===== src/rtl/memory_access_unit.sv =====
// rtl/memory_access_unit.sv - byte-serial load/store controller for a 512x8 data RAM
// Big-endian 1/2/4-byte transfers with alignment check and load sign/zero extension.
module memory_access_unit #(
    parameter int ADDR_W = 9
) (
    input  logic              Clk,
    input  logic              Clr,
    input  logic              MFA,
    input  logic              ReadWrite,
    input  logic [5:0]        S_memory,
    input  logic [ADDR_W-1:0] Address,
    input  logic [31:0]       DataIn,
    output logic [31:0]       DataOut,
    output logic              MFC,
    output logic              align_err,
    output logic [ADDR_W-1:0] ram_addr,
    output logic [7:0]        ram_wdata,
    output logic              ram_we,
    output logic              ram_en,
    input  logic [7:0]        ram_rdata
);

    typedef enum logic [2:0] {IDLE, XFER, CAPTURE, DONE, RELEASE} state_t;

    state_t            state, state_next;
    logic [ADDR_W-1:0] base, base_next;
    logic              rw, rw_next;
    logic              sgn, sgn_next;
    logic [1:0]        last, last_next;
    logic [31:0]       wdata_lat, wdata_lat_next;
    logic [1:0]        k, k_next;
    logic [1:0]        k_inc;
    logic [23:0]       asm_q;
    logic              rd_pend;
    logic [31:0]       assembled;

    logic [31:0]       dout_next;
    logic              mfc_next, err_next, we_next, en_next;
    logic [ADDR_W-1:0] addr_next;
    logic [7:0]        wbyte_next;

    logic              reject;
    logic [1:0]        req_last;
    logic              unused_bits;

    assign unused_bits = ^{S_memory[5:4], S_memory[2]};
    assign k_inc       = k + 2'd1;
    assign assembled   = {asm_q, ram_rdata};

    // last = N-1; size 11 (doubleword) is never supported
    always_comb begin
        req_last = 2'd0;
        reject   = 1'b0;
        case (S_memory[1:0])
            2'b00: begin req_last = 2'd3; reject = (Address[1:0] != 2'b00); end
            2'b01: req_last = 2'd0;
            2'b10: begin req_last = 2'd1; reject = Address[0]; end
            default: reject = 1'b1;
        endcase
    end

    // Byte idx counted from the least significant end of the store word
    function automatic logic [7:0] pick_byte(input logic [31:0] d, input logic [1:0] idx);
        return d[{idx, 3'b000} +: 8];
    endfunction

    always_comb begin
        state_next     = state;
        base_next      = base;
        rw_next        = rw;
        sgn_next       = sgn;
        last_next      = last;
        wdata_lat_next = wdata_lat;
        k_next         = k;
        dout_next      = DataOut;
        mfc_next       = 1'b0;
        err_next       = 1'b0;
        addr_next      = ram_addr;
        wbyte_next     = ram_wdata;
        we_next        = 1'b0;
        en_next        = 1'b0;
        case (state)
            IDLE: begin
                if (MFA) begin
                    base_next      = Address;
                    rw_next        = ReadWrite;
                    sgn_next       = S_memory[3];
                    wdata_lat_next = DataIn;
                    k_next         = 2'd0;
                    if (reject) begin
                        state_next = DONE;
                        mfc_next   = 1'b1;
                        err_next   = 1'b1;
                    end else begin
                        last_next  = req_last;
                        state_next = XFER;
                        en_next    = 1'b1;
                        we_next    = ~ReadWrite;
                        addr_next  = Address;
                        wbyte_next = pick_byte(DataIn, req_last);
                    end
                end
            end
            XFER: begin
                if (k == last) begin
                    state_next = rw ? CAPTURE : DONE;
                    mfc_next   = ~rw;
                end else begin
                    k_next     = k_inc;
                    en_next    = 1'b1;
                    we_next    = ~rw;
                    addr_next  = base + {{(ADDR_W-2){1'b0}}, k_inc};
                    wbyte_next = pick_byte(wdata_lat, last - k_inc);
                end
            end
            CAPTURE: begin
                state_next = DONE;
                mfc_next   = 1'b1;
                case (last)
                    2'd0:    dout_next = {{24{sgn & assembled[7]}}, assembled[7:0]};
                    2'd1:    dout_next = {{16{sgn & assembled[15]}}, assembled[15:0]};
                    default: dout_next = assembled;
                endcase
            end
            DONE: state_next = RELEASE;
            RELEASE: begin
                if (!MFA) state_next = IDLE;
            end
            default: state_next = IDLE;
        endcase
    end

    always_ff @(posedge Clk) begin
        if (Clr) begin
            state     <= IDLE;
            base      <= '0;
            rw        <= 1'b0;
            sgn       <= 1'b0;
            last      <= 2'd0;
            wdata_lat <= 32'd0;
            k         <= 2'd0;
            DataOut   <= 32'd0;
            MFC       <= 1'b0;
            align_err <= 1'b0;
            ram_addr  <= '0;
            ram_wdata <= 8'd0;
            ram_we    <= 1'b0;
            ram_en    <= 1'b0;
        end else begin
            state     <= state_next;
            base      <= base_next;
            rw        <= rw_next;
            sgn       <= sgn_next;
            last      <= last_next;
            wdata_lat <= wdata_lat_next;
            k         <= k_next;
            DataOut   <= dout_next;
            MFC       <= mfc_next;
            align_err <= err_next;
            ram_addr  <= addr_next;
            ram_wdata <= wbyte_next;
            ram_we    <= we_next;
            ram_en    <= en_next;
        end
    end

    // Read data lags its issue by one cycle, so shift on the cycle after a read
    always_ff @(posedge Clk) begin
        if (Clr) begin
            rd_pend <= 1'b0;
            asm_q   <= 24'd0;
        end else begin
            rd_pend <= ram_en & ~ram_we;
            if (rd_pend) asm_q <= {asm_q[15:0], ram_rdata};
        end
    end

endmodule


===== config.mk =====
export PLATFORM = asap7
export DESIGN_NAME = memory_access_unit
export DESIGN_NICKNAME = d
export VERILOG_FILES = /design/src/rtl/memory_access_unit.sv
export SDC_FILE = /design/constraint.sdc
export NUM_CORES = 1
export LEC_CHECK = 0
export BUFFER_PORTS_ARGS = -buffer_cell BUFx3_ASAP7_75t_R
export CORE_UTILIZATION = 41
export CORNER = BC
export DETAILED_ROUTE_END_ITERATION = 8
export PLACE_DENSITY_LB_ADDON = 0.2
export SLEW_MARGIN = 20
export SYNTH_ARGS = -nofsm -noshare
export SYNTH_HDL_FRONTEND = slang
export SYNTH_SLANG_ARGS = --single-unit

===== constraint.sdc =====
# times in ps, capacitances in fF
create_clock -name Clk -period 350 [get_ports Clk]
set_input_delay 17.5 -clock Clk [delete_from_list [all_inputs] [get_ports Clk]]
set_output_delay 17.5 -clock Clk [all_outputs]
set_load 0.5 [all_outputs]

===== asap7_excerpts/config.mk =====
# Some lines of asap7/config.mk
# A value set with ?= is a default, which the design's own settings replace.
export DONT_USE_CELLS          = *x1p*_ASAP7* *xp*_ASAP7*
export DONT_USE_CELLS          += SDF* ICG*
export MIN_ROUTING_LAYER       ?= M2
export MIN_CLK_ROUTING_LAYER   ?= M4
export MAX_ROUTING_LAYER       ?= M7

===== asap7_excerpts/tech.lef =====
# Some lines of asap7/lef/asap7_tech_1x_201209.lef
LAYER M2
  TYPE ROUTING ;
  DIRECTION HORIZONTAL ;
  WIDTH 0.018 ;
  PITCH 0.045 0.036 ;
END M2
LAYER M3
  TYPE ROUTING ;
  DIRECTION VERTICAL ;
  PITCH 0.036 ;
  WIDTH 0.018 ;
END M3
LAYER M4
  TYPE ROUTING ;
  DIRECTION HORIZONTAL ;
  PITCH 0.048 ;
  WIDTH 0.024 ;
END M4
LAYER M5
  TYPE ROUTING ;
  DIRECTION VERTICAL ;
  PITCH 0.048 ;
  WIDTH 0.024 ;
END M5
LAYER M6
  TYPE ROUTING ;
  DIRECTION HORIZONTAL ;
  PITCH 0.064 ;
  WIDTH 0.032 ;
END M6
LAYER M7
  TYPE ROUTING ;
  DIRECTION VERTICAL ;
  PITCH 0.064 ;
  WIDTH 0.032 ;
  TYPE ROUTING ;
  DIRECTION VERTICAL ;
END M7
# Some lines of asap7/lef/asap7sc7p5t_28_R_1x_220121a.lef
SITE asap7sc7p5t
  CLASS CORE ;
  SIZE 0.054 BY 0.270 ;
END asap7sc7p5t

===== asap7_excerpts/setRC.tcl =====
# Some lines of asap7/setRC.tcl
# Resistance in kohm and capacitance in fF, per um of wire. Final timing uses extracted values instead.
set_layer_rc -layer M2 -resistance 4.62311E-02 -capacitance 1.84542E-01
set_layer_rc -layer M3 -resistance 3.63251E-02 -capacitance 1.53955E-01
set_layer_rc -layer M4 -resistance 2.03083E-02 -capacitance 1.89434E-01
set_layer_rc -layer M5 -resistance 1.93005E-02 -capacitance 1.71593E-01
set_layer_rc -layer M6 -resistance 1.18619E-02 -capacitance 1.76146E-01
set_layer_rc -layer M7 -resistance 1.25311E-02 -capacitance 1.47030E-01
set_wire_rc -signal -resistance 3.23151E-02 -capacitance 1.73323E-01
set_wire_rc -clock -resistance 5.13971E-02 -capacitance 1.44549E-01

===== asap7_excerpts/cells.lib =====
/* Excerpt of the cell library that the flow read, with its values unchanged. It holds, for a
   selection of cell families, the type with the most instances after synthesis of the first run. It
   also covers part of the worst setup path after layout of the first run. Delay tables are given
   for some arcs of that path, cut to the rows and columns near its slews and loads. Where several
   tables fit an arc's edges, the slowest sets its delay; tables that set no delay on this path are
   left out. Further tables are examples, with their first few index points only. All files have the
   units and conditions of the first. Other cells, attributes and tables are omitted. */
/* asap7/lib/NLDM/asap7sc7p5t_AO_RVT_FF_nldm_211120.lib.gz */
library (asap7sc7p5t_AO_RVT_FF_nldm_211120) {
  delay_model : table_lookup;
  capacitive_load_unit (1,ff);
  leakage_power_unit : "1pW";
  time_unit : "1ps";
  voltage_unit : "1V";
  nom_temperature : 0;
  nom_voltage : 0.77;
  operating_conditions (PVT_0P77V_0C) {
    process : 1;
    temperature : 0;
    voltage : 0.77;
  }
  lu_table_template (delay_template_7x7_x1) {
    variable_1 : input_net_transition;
    variable_2 : total_output_net_capacitance;
  }
  cell (AOI21x1_ASAP7_75t_R) {
    area : 0.11664;
    pin (Y) {
      direction : output;
      function : "(!A1 * !B) + (!A2 * !B)";
      timing () {
        related_pin : "B";
        timing_sense : negative_unate;
        timing_type : combinational;
        when : "(A1 * !A2)";
        cell_rise (delay_template_7x7_x1) {
          index_1 ("5, 10, 20");
          index_2 ("11.52, 23.04");
          values ( \
            "35.1955, 64.3612", \
            "36.696, 65.8836", \
            "39.8242, 68.9943" \
          );
        }
      }
    }
    pin (A1) {
      direction : input;
      capacitance : 1.23979;
      rise_capacitance : 1.22328;
      fall_capacitance : 1.23979;
    }
    pin (A2) {
      direction : input;
      capacitance : 1.08977;
      rise_capacitance : 1.08884;
      fall_capacitance : 1.08977;
    }
    pin (B) {
      direction : input;
      capacitance : 1.24162;
      rise_capacitance : 1.24162;
      fall_capacitance : 1.23913;
    }
  }
}
/* asap7/lib/NLDM/asap7sc7p5t_INVBUF_RVT_FF_nldm_220122.lib.gz */
library (asap7sc7p5t_INVBUF_RVT_FF_nldm_211120) {
  cell (INVx1_ASAP7_75t_R) {
    area : 0.04374;
    leakage_power () {
      value : 32.6162;
    }
    pin (Y) {
      direction : output;
      function : "!A";
    }
    pin (A) {
      direction : input;
      capacitance : 0.683716;
      rise_capacitance : 0.683678;
      fall_capacitance : 0.683716;
    }
  }
}
/* asap7/lib/NLDM/asap7sc7p5t_OA_RVT_FF_nldm_211120.lib.gz */
library (asap7sc7p5t_OA_RVT_FF_nldm_211120) {
  lu_table_template (delay_template_7x7_x1) {
    variable_1 : input_net_transition;
    variable_2 : total_output_net_capacitance;
  }
  cell (OA211x2_ASAP7_75t_R) {
    area : 0.11664;
    leakage_power () {
      value : 109.87;
    }
    pin (Y) {
      direction : output;
      function : "(A1 * B * C) + (A2 * B * C)";
      timing () {
        related_pin : "A1";
        timing_sense : positive_unate;
        timing_type : combinational;
        cell_fall (delay_template_7x7_x1) {
          index_1 ("20, 40, 80");
          index_2 ("1.44, 2.88");
          values ( \
            "25.5373, 28.3181", \
            "29.6306, 32.4652", \
            "35.9326, 38.8888" \
          );
        }
      }
    }
    pin (A1) {
      direction : input;
      capacitance : 0.541166;
      rise_capacitance : 0.536639;
      fall_capacitance : 0.541166;
    }
    pin (A2) {
      direction : input;
      capacitance : 0.570419;
      rise_capacitance : 0.570067;
      fall_capacitance : 0.570419;
    }
    pin (B) {
      direction : input;
      capacitance : 0.437017;
      rise_capacitance : 0.437017;
      fall_capacitance : 0.430291;
    }
    pin (C) {
      direction : input;
      capacitance : 0.447261;
      rise_capacitance : 0.447261;
      fall_capacitance : 0.439142;
    }
  }
}
/* asap7/lib/NLDM/asap7sc7p5t_SIMPLE_RVT_FF_nldm_211120.lib.gz */
library (asap7sc7p5t_SIMPLE_RVT_FF_nldm_250407) {
  lu_table_template (delay_template_7x7) {
    variable_1 : input_net_transition;
    variable_2 : total_output_net_capacitance;
  }
  cell (NAND2x1_ASAP7_75t_R) {
    area : 0.08748;
    cell_leakage_power : 73.0228;
    leakage_power () {
      value : 73.0228;
    }
    pin (Y) {
      direction : output;
      function : "(!A) + (!B)";
      timing () {
        related_pin : "B";
        timing_sense : negative_unate;
        timing_type : combinational;
        cell_fall (delay_template_7x7) {
          index_1 ("40, 80");
          index_2 ("5.76, 11.52");
          values ( \
            "25.3686, 37.7962", \
            "32.2384, 48.427" \
          );
        }
      }
    }
    pin (A) {
      direction : input;
      capacitance : 1.07898;
      rise_capacitance : 1.07898;
      fall_capacitance : 1.04531;
    }
    pin (B) {
      direction : input;
      capacitance : 1.08055;
      rise_capacitance : 1.07894;
      fall_capacitance : 1.08055;
    }
  }
  cell (NOR2x2_ASAP7_75t_R) {
    area : 0.1458;
    pin (Y) {
      direction : output;
      function : "(!A * !B)";
      timing () {
        related_pin : "A";
        timing_sense : negative_unate;
        timing_type : combinational;
        cell_fall (delay_template_7x7) {
          index_1 ("80, 160, 320");
          index_2 ("5.76, 11.52, 23.04");
          values ( \
            "28.4557, 39.1611, 55.9979", \
            "37.2894, 51.4539, 73.5418", \
            "49.5177, 67.7089, 96.9505" \
          );
        }
      }
    }
    pin (A) {
      direction : input;
      capacitance : 2.10831;
      rise_capacitance : 2.03878;
      fall_capacitance : 2.10831;
    }
    pin (B) {
      direction : input;
      capacitance : 2.22658;
      rise_capacitance : 2.22658;
      fall_capacitance : 2.22236;
    }
  }
  cell (OR2x2_ASAP7_75t_R) {
    area : 0.08748;
    pin (Y) {
      direction : output;
      function : "(A) + (B)";
      timing () {
        related_pin : "A";
        timing_sense : positive_unate;
        timing_type : combinational;
        cell_fall (delay_template_7x7) {
          index_1 ("20, 40, 80");
          index_2 ("1.44, 2.88");
          values ( \
            "20.041, 22.4971", \
            "23.4809, 26.0188", \
            "28.4383, 31.1127" \
          );
        }
      }
    }
    pin (A) {
      direction : input;
      capacitance : 0.574119;
      rise_capacitance : 0.561511;
      fall_capacitance : 0.574119;
    }
    pin (B) {
      direction : input;
      capacitance : 0.572042;
      rise_capacitance : 0.572042;
      fall_capacitance : 0.571471;
    }
  }
}
/* asap7/lib/NLDM/asap7sc7p5t_SEQ_RVT_FF_nldm_220123.lib */
library (asap7sc7p5t_SEQ_RVT_FF_nldm_220123) {
  lu_table_template (delay_template_7x7) {
    variable_1 : input_net_transition;
    variable_2 : total_output_net_capacitance;
  }
  power_lut_template (passive_power_template_7x1) {
    variable_1 : input_transition_time;
  }
  cell (DFFHQNx1_ASAP7_75t_R) {
    area : 0.2916;
    leakage_power () {
      value : 150.698;
    }
    pin (QN) {
      direction : output;
      function : "IQN";
      timing () {
        related_pin : "CLK";
        timing_sense : non_unate;
        timing_type : rising_edge;
        cell_rise (delay_template_7x7) {
          index_1 ("10, 20");
          index_2 ("5.76, 11.52");
          values ( \
            "53.2093, 69.1807", \
            "55.7888, 71.7458" \
          );
        }
      }
    }
    pin (CLK) {
      direction : input;
      capacitance : 0.52201;
      rise_capacitance : 0.517449;
      fall_capacitance : 0.52201;
      internal_power () {
        when : "(!D * !QN)";
        fall_power (passive_power_template_7x1) {
          index_1 ("5, 10");
          values ( \
            "0.729938, 0.724046" \
          );
        }
      }
    }
    pin (D) {
      direction : input;
      capacitance : 0.62135;
      rise_capacitance : 0.62135;
      fall_capacitance : 0.619256;
    }
    ff (IQN,IQNN) {
      clocked_on : "CLK";
      next_state : "!D";
    }
  }
}

; Use of the excerpt's cells after synthesis of the first run
[synth_cell_usage]
columns = lib_cell, count, area_um2
row1 = DFFHQNx1, 128, 37.325
row2 = NAND2x1, 100, 8.748
row3 = INVx1, 100, 4.374
row4 = OA211x2, 94, 10.964
row5 = OR2x2, 28, 2.449
row6 = AOI21x1, 4, 0.467
row7 = NOR2x2, 2, 0.292
row8 = types not in the excerpt (24), 269, 28.883
row9 = total, 725, 93.502

; Cell delays on the worst setup path of the routed design of the first run
; With extracted wires. A load is pins plus wire; the timer also models wire resistance, so a delay can differ from the table's value at that load.
[layout_path_start]
path_type = register -> register
launch_clk_at_ps = 60.5
[layout_path_arcs]
columns = lib_cell, arc, edges, wire_delay_in_ps, input_slew_ps, fanout, load_cap_fF, arc_delay_ps, t_out_ps
row1 = DFFHQNx1, CLK->QN, rise->rise, 0.0, 11.6, 11, 9.46, 63.1, 123.6
row2 = NAND2x1, B->Y, rise->fall, 1.4, 66.1, 7, 5.78, 29.6, 154.7
row3 = OR2x2, A->Y, fall->fall, 0.7, 41.5, 2, 2.75, 25.9, 181.2
row4 = AOI21x1, B->Y, fall->rise, 0.2, 12.1, 22, 19.78, 56.7, 238.2
row5 = NOR2x2, A->Y, rise->fall, 3.3, 124.3, 17, 18.16, 55.2, 296.7
row6 = OA211x2, A1->Y, fall->fall, 3.6, 79.7, 1, 0.71, 34.4, 334.7
[layout_path_end]
arrival_time_ps = 334.7
t_required_ps = 408.1
path_slack_ps = 73.4

==> results.md, run 1 <==
* Worst Clk Skew at around 4.5 ps
* Final worst slack at 73.37 ps
* Syn Area/Cell at 0.1290 um^2
* Unique cell type count in the Yosys netlist at 31
* RSZ-0062 raised after global routing: no
* Die height at about 17 um
* Post-Syn Area at slightly above 90 um^2
* Post-CTS Setup Bufs at 0
* TritonCTS buffer count at 17
* Maximum fanout along the worst path at 22
* Die Area at 292.4 um^2
* Largest net degree at the start of global routing at 84
* Overflow after GRT at 0
* Post-layout min period at 276.6 ps
* Sequential fraction of the synthesis area at 39.92%
* Status: finished, final reports clean
* Final instance area at 118.5 um^2
* Storage cell area at 37.32 um^2
* Pwr dens at 20,540 nW/um^2
* First-pass GRT wire length at approximately 3400 um
* Area grow syn2layout at 26.71%
* Area of the multi-input gates at roughly 47 um^2
* DR iter-0 viols at about 130
* Crit path launch type: flip-flop
* Final #Nets at 1,005
* Highest clock rate at 3615 MHz
* Clock sink count at 128
* CTS Buffer Depth at 2
* Share of layout cells above drive strength 1 at about half
* WP data required at 408 ps
* Post-DP HPWL at around 1400 um
* N_diodes at 0
* Placer Congestion at 0.5396
* Post-CTS Resized at 0
* TritonCTS clock tree: done
* Worst hold stages at 4
* Ranking of synthesized cells by area: DFFHQNx1 40%, OA211x2 12%, NAND2x1 9.4%
* Final number of setup-violating endpoints at 0
* Core region area at 223.7 um^2
* # port buffers at 108
* Critical Path AT at 335 ps
* Logic pwr share at about a third
* Final Cycle Share at 79.04%
* Slew Limit Headroom at 59.88%
* Worst Path Class, Setup: flip-flop to flip-flop
* Post-place setup slack at 70.47 ps
* Sw Ratio at a little under a third
* Share of the synthesized area in the top cell type at 39.92%
* Slew Limit Fails at 0
* Drt drc at 0
* Total power at roughly 2.4 mW
* DRT Wirelength at 2135 um
* Worst-Margin Slew at 128.4 ps
* Clk network pwr share at 27.1%
* Switching pwr at 763.9 uW
* Worst-path clk slew at 12 ps
* Top cell type by total area after synthesis: DFFHQNx1
* Routed Antenna Nets at 0
* Commonest non-fill, non-tap cell in the layout: BUFx2
* Synth Net Count at ~790
* HP Class: input pin to flip-flop
* Final Hold Vio Count at 0
* YS warnings at 1
* Routed length per instance at roughly 2 um
* 1st-pass router iterations at 4
* Routed vias at 7,257
* Sequential Power Share at between 30% and 40%
* M2 wire length at 882 um
* Worst VDD drop at 5.547 mV
* Effective utilization at floorplan at 41.79%
* Chip Width at 17.10 um
* Worst-case reg-to-reg path depth at 5
* M3 wire length at 1016 um
* H-tree Lvls at 4
* M4 wire length at 179 um
* Filler cells at 1,157
* Top Ports at between 100 and 150
* Setup TNS at 0 ps
* FP Rows at 55
* #FFs+latches synth at roughly 130
* Commonest non-fill, non-tap cells in the layout: 142 x BUFx2, 128 x DFFHQNx1, 115 x BUFx3
* Clock latency on the worst-skew pair at 62 ps
* Max-cap violation count at 0
* Vias in the first global route at 6,909
* Crit end category: flip-flop
* Via density at 6.808
* Internal at 1.670 mW
* GRT Total Usage at 8.926%
* Root buffer cell: BUFx4
* Pleak at 76.63 nW
* Placed cell area at approximately 100 um^2
* Mapped Cells at between 700 and 800
critical path, cell delays in order (launching register included):
cell and delay, ps:
DFFHQNx1 63, NAND2x1 30, OR2x2 26, AOI21x1 57
NOR2x2 55, OA211x2 34
synthesized netlist by cell type:
library cell and n:
AO21x1 27, OAI21x1 3, AO32x1 2, FAx1 1
XOR2x2 4, AO221x1 8, NAND2x2 2, XNOR2x2 5
AND4x1 1, OR4x1 11, OA22x2 2, BUFx6f 4
OR2x2 28, AND3x1 34, AOI22x1 8, BUFx3 7
AOI211x1 2, AND2x4 1, OR3x1 23, AOI21x1 4
BUFx2 48, AOI221x1 26, OA21x2 22, NOR2x1 12
INVx1 100, OA211x2 94, AND2x2 15, NOR2x2 2
DFFHQNx1 128, NAND2x1 100, INVx2 1
kinds of logic (layout without fill, tap and decap cells):
| group | count (synthesis) | in the layout | synth area share [%] |
|---|---|---|---|
| compound gates | 198 | 198 | 26.63 |
| buf+inv | 160 | 391 | 9.761 |
| xor+xnor | 9 | 9 | 1.544 |
| simple gates | 229 | 229 | 21.92 |
| fa+ha+maj | 1 | 1 | 0.2183 |
| flops | 128 | 128 | 39.92 |
cell type report:
cell class,instances,share of cell area [%]
clock buffer,21,4.049
clock inverter,9,0.6891
inverter,101,3.741
multi-input combinational,437,39.71
sequential,128,31.50
tap,110,2.707
timing repair buffer,260,17.60
metal layers:
metal  track usage [%]  part of all wire [%]  up-vias
M1                   -                     -     2919
M2               20.68                    41     3859
M3               17.52                    48      406
M4               3.015                   8.4       73
M5               2.343                   2.7        0
M6                   0                     0        0
M7                   0                     0        -
per-stage QoR:
step / cells / utilization, % / hold slack, ps
2_1_floorplan: 725 / - / 25.77
3_3_place_gp: 894 / 45.82 / 37.49
3_5_place_dp: 894 / 45.82 / 37.76
4_1_cts: 1059 / 52.73 / 0.06461
5_1_grt: 1066 / 52.96 / 0.07232
6_report: 1066 / 52.96 / 1.785
worst paths after layout:
check                                           endpoint  slack, ps                  start
worst min-delay path                base[1]$_SDFFE_PP0P_          2             Address[1]
worst max register to register  ram_addr[0]$_SDFFE_PP0P_         73  state[1]$_SDFFE_PP0P_
worst max-delay path            ram_addr[0]$_SDFFE_PP0P_         73  state[1]$_SDFFE_PP0P_
worst min register to register        rd_pend$_SDFF_PP0_         35      ram_we$_SDFF_PP0_
registers in the layout (all words and copies together), names as in the netlist:
signal     flops
sgn            1
asm_q         24
align_err      1
base           9
ram_addr       9
last           2
ram_en         1
wdata_lat     32
ram_we         1
rd_pend        1
MFC            1
state          3
k              2
rw             1
DataOut       32
ram_wdata      8
power by group through the flow:
stage	clock, mW	sequential, mW	combinational (mW)
after floorplan	0	0.904	0.649
after global placement	0	0.932	0.788
after detailed placement	0	0.933	0.793
after CTS	0.664	0.916	0.858
after global routing	0.681	0.925	0.904
final	0.659	0.915	0.860
repair_timing:
item | CTS | global route
hold buffers | 135 | 7
endpoints found under the setup margin | 0 | 0
endpoints found under the hold margin | 79 | 7
No activity file was read; power rests on OpenSTA's default activity.
==> inputs of run 2 (changes only) <==
Clock period 350 ps to 225 ps, I/O delays scaled along.
==> results.md, run 2 (synthesis results as in run 1) <==
* Critical Path AT at 267 ps (-68 ps)
* CTS Buffer Depth at 2 (unchanged)
* Effective utilization at floorplan at 41.79% (unchanged)
* Commonest non-fill, non-tap cells in the layout: 162 x BUFx2, 135 x BUFx3, 128 x DFFHQNx1
* Drt drc at 0 (unchanged)
* Crit end category: flip-flop
* CP delay by family, top: buffers and inverters
* Crit path cell chain: BUFx3 > BUFx3 > XNOR2x2 > NAND2x2 > AND2x6 > NOR2x2 > BUFx6f > AOI221x1
* Worst VDD drop at 8.159 mV (+47%)
* TritonCTS clock tree: done
* N_diodes at 0 (unchanged)
* Post-DP HPWL at 1440 um (+1.2%)
* Worst-Margin Slew at 125.1 ps (-3.333 ps)
* Highest clock rate at 4552 MHz (+26%)
* CP most frequent cell: BUFx3
* Share of layout cells above drive strength 1 at 50.95% (+2.2 points)
* TritonCTS buffer count at 17 (unchanged)
* Worst stage delay on the critical path at 41 ps (-23 ps)
* Top Ports at 112 (unchanged)
* Routed Antenna Nets at 0 (unchanged)
* H-tree Lvls at 4 (unchanged)
* HP Class: input pin to flip-flop
* Slew Limit Fails at 0 (unchanged)
* Worst hold stages at 6 (+2)
* Placer Congestion at 0.5480 (+1.6%)
* Routed length per instance at 1.902 um (-5.0%)
* Root buffer cell: BUFx4
* Crit path launch type: flip-flop
* Total power at 3.799 mW (+56%)
* Top flop regs: DataOut (32), wdata_lat (32), asm_q (24)
* Worst Clk Skew at 4.052 ps (-0.4942 ps)
* 1st-pass router iterations at 4 (unchanged)
* First-pass GRT wire length at 3434 um (+0.15%)
* Pleak at 79.82 nW (+4.2%)
* Area grow syn2layout at 31.36%
* Slowest CP cell: DFFHQNx1
* Overflow after GRT at 0 (unchanged)
* Clock latency on the worst-skew pair at 63 ps (about the same)
* Post-layout min period at 219.7 ps (-56.95 ps)
* Worst Path Class, Setup: flip-flop to flip-flop
* Die Area at 292.4 um^2 (unchanged)
* GRT Total Usage at 8.814% (-0.11 points)
* Commonest non-fill, non-tap cell in the layout: BUFx2
* # port buffers at 108 (unchanged)
* Via density at 6.722 (-1.3%)
* DRT Wirelength at 2109 um (-1.2%)
* Die height at 17.10 um (unchanged)
* RSZ-0062 raised after global routing: no
* Slew Limit Headroom at 60.92% (+1.0 points)
* Number of cells on the critical path at 8 (+3)
* Worst-path clk slew at 12 ps (about the same)
* Routed vias at 7,455 (+2.7%)
* DR iter-0 viols at 178 (+41%)
* Final Cycle Share at 97.63% (+19 points)
* WP data required at 272 ps (-136 ps)
* Final instance area at 122.8 um^2 (+3.7%)
* Chip Width at 17.10 um (unchanged)
* Reg2reg setup slack at 5 ps (-68 ps)
* Vias in the first global route at 7,084 (+2.5%)
* Largest net degree at the start of global routing at 68 (-19%)
* Status: finished, final reports clean
* Maximum fanout along the worst path at 17 (-23%)
* Pwr dens at 30,930 nW/um^2 (+51%)
* Worst-case reg-to-reg path depth at 8 (+3)
* Placed cell area at 103.9 um^2 (+1.3%)
* FP Rows at 55 (unchanged)
* Buf+Inv Stages, Crit Path at 3 (+3)
* Max-cap violation count at 0 (unchanged)
* Core region area at 223.7 um^2 (unchanged)
* Final number of setup-violating endpoints at 0 (unchanged)
* Clock sink count at 128 (unchanged)
* Final #Nets at 1,046 (+4.1%)
* Final Hold Vio Count at 0 (unchanged)
-- run 2: changes by cell type in the layout (fill, tap and decap cells not counted) --
| cell | delta |
|---|---|
| BUFx2 | +20 |
| BUFx3 | +20 |
| CKINVDCx5p33 | +4 |
| BUFx24 | -2 |
| CKINVDCx6p67 | +2 |
| INVx3 | -2 |
| AND2x6 | +1 |
-- run 2: timing repair --
| action | CTS | global route |
|---|---|---|
| endpoints found under the setup margin | 15 | 16 |
| hold buffers | 162 | 0 |
| hold endpoints to repair | 97 | 0 |
| gates resized for setup | 0 | 1 |
| setup buffers | 1 | 3 |
| cloned | 0 | 1 |
-- run 2: worst min-delay path: stages --
cell and delay (ps):
BUFx2 11, BUFx3 12, NOR2x1 7, OR3x1 11, OA21x2 13, AOI221x1 10
-- run 2: path summary, 6_finish.rpt --
check,start,end
worst max-delay path,k[0]$_SDFFE_PP0P_,ram_wdata[2]$_SDFFE_PP0P_
worst min-delay path,DataIn[3],ram_wdata[3]$_SDFFE_PP0P_
worst max register to register,k[0]$_SDFFE_PP0P_,ram_wdata[2]$_SDFFE_PP0P_
worst min register to register,ram_we$_SDFF_PP0_,rd_pend$_SDFF_PP0_
-- run 2: routing by layer --
layer	wire length, um	track usage [%]	vias to the layer above
M4	158	2.475	74
M5	62	2.493	0
M6	0	0	0
M1	-	-	3004
M3	1002	16.98	379
M2	887	21.09	3998
M7	0	0	-
-- run 2: final cells by class --
class | count | area (um^2)
inverters | 101 | 4.432
multi-input cells | 438 | 47.22
flip-flops and latches | 128 | 37.32
repair buffers | 300 | 24.06
well taps | 110 | 3.208
fillers | 1135 | 100.9
clock buffers | 19 | 3.922
clock inverters | 13 | 2.654
-- run 2: where the power goes --
part	total, mW	internal, mW	switching [mW]	leakage (nW)
logic	1.42	0.769	0.651	54.1
registers	1.40	1.24	0.161	20.9
clock network	0.975	0.537	0.438	4.88
total	3.80	2.55	1.25	79.8
-- run 2: per-stage QoR --
step	worst slack (ps)	cells	hold WS, ps	TNS, ps	utilization, %
2_1_floorplan	-17.86	725	19.52	-41.74	-
3_3_place_gp	-6.752	910	32.82	-36.07	46.42
3_5_place_dp	-9.777	910	32.89	-49.95	46.42
4_1_cts	1.684	1105	0.5212	0	54.70
5_1_grt	0.8088	1109	0.9699	0	54.90
6_report	5.322	1109	3.093	0	54.90
==> inputs of run 3 (changes only) <==
Settings changed: BUFFER_PORTS_ARGS -buffer_cell BUFx3_ASAP7_75t_R to default, DONT_BUFFER_PORTS from default to 1.
==> results.md, run 3 (synthesis results as in run 1) <==
* Status: finished, final reports clean
* Chip Width at 17.10 um (unchanged)
* Die Area at 292.4 um^2 (unchanged)
* Largest net degree at the start of global routing at 88 (+29%)
* Highest clock rate at 4573 MHz (+0.45%)
* Core region area at 223.7 um^2 (unchanged)
* Crit path capture: ram_addr[2]$_SDFFE_PP0P_
* Routed Antenna Nets at 0 (unchanged)
* GRT Total Usage at 8.930% (+0.12 points)
* Via density at 6.929 (+3.1%)
* Worst-path clk slew at 13 ps (about the same)
* 1st-pass router iterations at 4 (unchanged)
* Share of layout cells above drive strength 1 at 49.43% (-1.5 points)
* Vias in the first global route at 6,809 (-3.9%)
* RSZ-0062 raised after global routing: no
* Max-cap violation count at 0 (unchanged)
* Critical R2R Capture: ram_addr[2]$_SDFFE_PP0P_
* Placed cell area at 95.08 um^2 (-8.5%)
* Routed length per instance at 2.073 um (+9.0%)
* Maximum fanout along the worst path at 21 (+4)
* Post-DP HPWL at 1451 um (+0.76%)
* Top flop regs: DataOut (32), wdata_lat (32), asm_q (24)
* Commonest non-fill, non-tap cell in the layout: BUFx2
* HP Class: input pin to flip-flop
* First-pass GRT wire length at 3428 um (-0.17%)
* # port buffers at 0 (-100%)
* Final number of setup-violating endpoints at 0 (unchanged)
* Placer Congestion at 0.5508 (+0.51%)
* RR Startpoint: k[1]$_SDFFE_PP0P_
* Slew Limit Headroom at 57.10% (-3.8 points)
* DR iter-0 viols at 141 (-21%)
* Root buffer cell: BUFx4
* TritonCTS clock tree: done
* Clock sink count at 128 (unchanged)
* Worst stage delay on the critical path at 41 ps (about the same)
* Pleak at 77.58 nW (-2.8%)
* Filler cells at 1,136 (+0.088%)
* Reg2reg setup slack at 6 ps (about the same)
* Worst-case reg-to-reg path depth at 7 (-1)
* CP startpoint: k[1]$_SDFFE_PP0P_
* CTS Buffer Depth at 2 (unchanged)
* Clock latency on the worst-skew pair at 62 ps (about the same)
* Top Ports at 112 (unchanged)
* Drt drc at 0 (unchanged)
* Die height at 17.10 um (unchanged)
* Worst-Margin Slew at 137.3 ps (+12.21 ps)
* TritonCTS buffer count at 17 (unchanged)
* Crit path cell chain: BUFx3 > XNOR2x2 > NAND2x2 > AND2x4 > NOR2x2 > BUFx6f > OA211x2
* FP Rows at 55 (unchanged)
* Worst hold stages at 2 (-4)
* Post-layout min period at 218.7 ps (-0.9804 ps)
* Final instance area at 119.4 um^2 (-2.8%)
* Commonest non-fill, non-tap cells in the layout: 237 x BUFx2, 128 x DFFHQNx1, 100 x INVx1
* Hold slack final at 2.014 ps (-1.079 ps)
* Non-Filler Instances at 1,077 (-2.9%)
* Final #Nets at 1,014 (-3.1%)
* Slowest CP cell: DFFHQNx1
* Area grow syn2layout at 27.69%
* DRT Wirelength at 2233 um (+5.9%)
* Area of the multi-input gates at 47.11 um^2 (-0.25%)
* Overflow after GRT at 0 (unchanged)
* WP data required at 283 ps (+11 ps)
* Crit end category: flip-flop
* Effective utilization at floorplan at 41.79% (unchanged)
* Worst Clk Skew at 4.191 ps (+0.1385 ps)
* Storage cell area at 37.32 um^2 (unchanged)
* Crit path launch type: flip-flop
* Final Cycle Share at 97.20% (-0.44 points)
* Slew Limit Fails at 0 (unchanged)
* Worst VDD drop at 7.821 mV (-4.1%)
* Setup TNS at 0 ps (unchanged)
* Final Hold Vio Count at 0 (unchanged)
* N_diodes at 0 (unchanged)
* Routed vias at 7,463 (+0.11%)
* Critical Path AT at 277 ps (+11 ps)
* Worst Path Class, Setup: flip-flop to flip-flop
* H-tree Lvls at 4 (unchanged)
* Pwr dens at 32,490 nW/um^2 (+5.0%)
* Placed insts at 805 (-12%)
==> run 3: changes by cell type in the layout (fill, tap and decap cells not counted), sizes merged <==
cell / delta
AND2: -1
CKINVDC: -5
BUF: -27
INV: +1
==> run 3: how the worst min path moves through the flow <==
stage,from,endpoint,slack (ps)
after floorplan,Address[5],ram_addr[5]$_SDFFE_PP0P_,20
after global placement,Clr,DataOut[25]$_SDFFE_PP0P_,11
after detailed placement,Clr,DataOut[22]$_SDFFE_PP0P_,12
after CTS,DataIn[8],wdata_lat[8]$_SDFFE_PP0P_,-21
after global routing,S_memory[1],last[0]$_SDFFE_PP0P_,1
final,Clr,DataOut[22]$_SDFFE_PP0P_,2
==> run 3: final cells by class <==
class	count	share of cell area (%)
clock inverters	9	0.9525
multi-input cells	437	39.46
well taps	110	2.687
inverters	101	3.712
flip-flops and latches	128	31.26
repair buffers	269	17.35
clock buffers	23	4.579
==> run 3: per-stage QoR <==
| stage | power, mW | util, % | setup WS [ps] |
|---|---|---|---|
| after floorplan | 2.417 | - | -17.86 |
| after global placement | 2.532 | 42.50 | 0.5163 |
| after detailed placement | 2.546 | 42.50 | -3.053 |
| after CTS | 3.844 | 50.99 | 2.650 |
| after global routing | 3.990 | 53.37 | 3.197 |
| final | 3.879 | 53.37 | 6.302 |
==> run 3: power by group <==
part	leakage, nW	total (mW)	switching (mW)	internal [mW]
logic	50.6	1.32	0.633	0.692
registers	20.9	1.41	0.165	1.24
clock network	6.08	1.15	0.420	0.726
total	77.6	3.88	1.22	2.66
==> run 3: worst max-delay path: cells and delay by family (launching register included) <==
kind	cells	cell delay (ps)
AND/OR/NAND/NOR	3	66
AO/OA/AOI/OAI	1	25
flip-flops	1	41
buffers and inverters	2	37
XOR/XNOR	1	37
==> run 3: repair_timing <==
action,in CTS,in global routing
endpoints found under the setup margin,0,17
setup buffers,0,3
hold buffers,170,68
resized for setup,0,1
hold endpoints to repair,110,44
==> run 3: layer usage <==
layer / up-vias / track usage [%] / wire length (um)
M7: - / 0 / 0
M6: 0 / 0 / 0
M5: 0 / 2.206 / 70
M4: 85 / 2.857 / 157
M3: 373 / 17.75 / 1101
M2: 4066 / 20.70 / 904
M1: 2939 / - / -
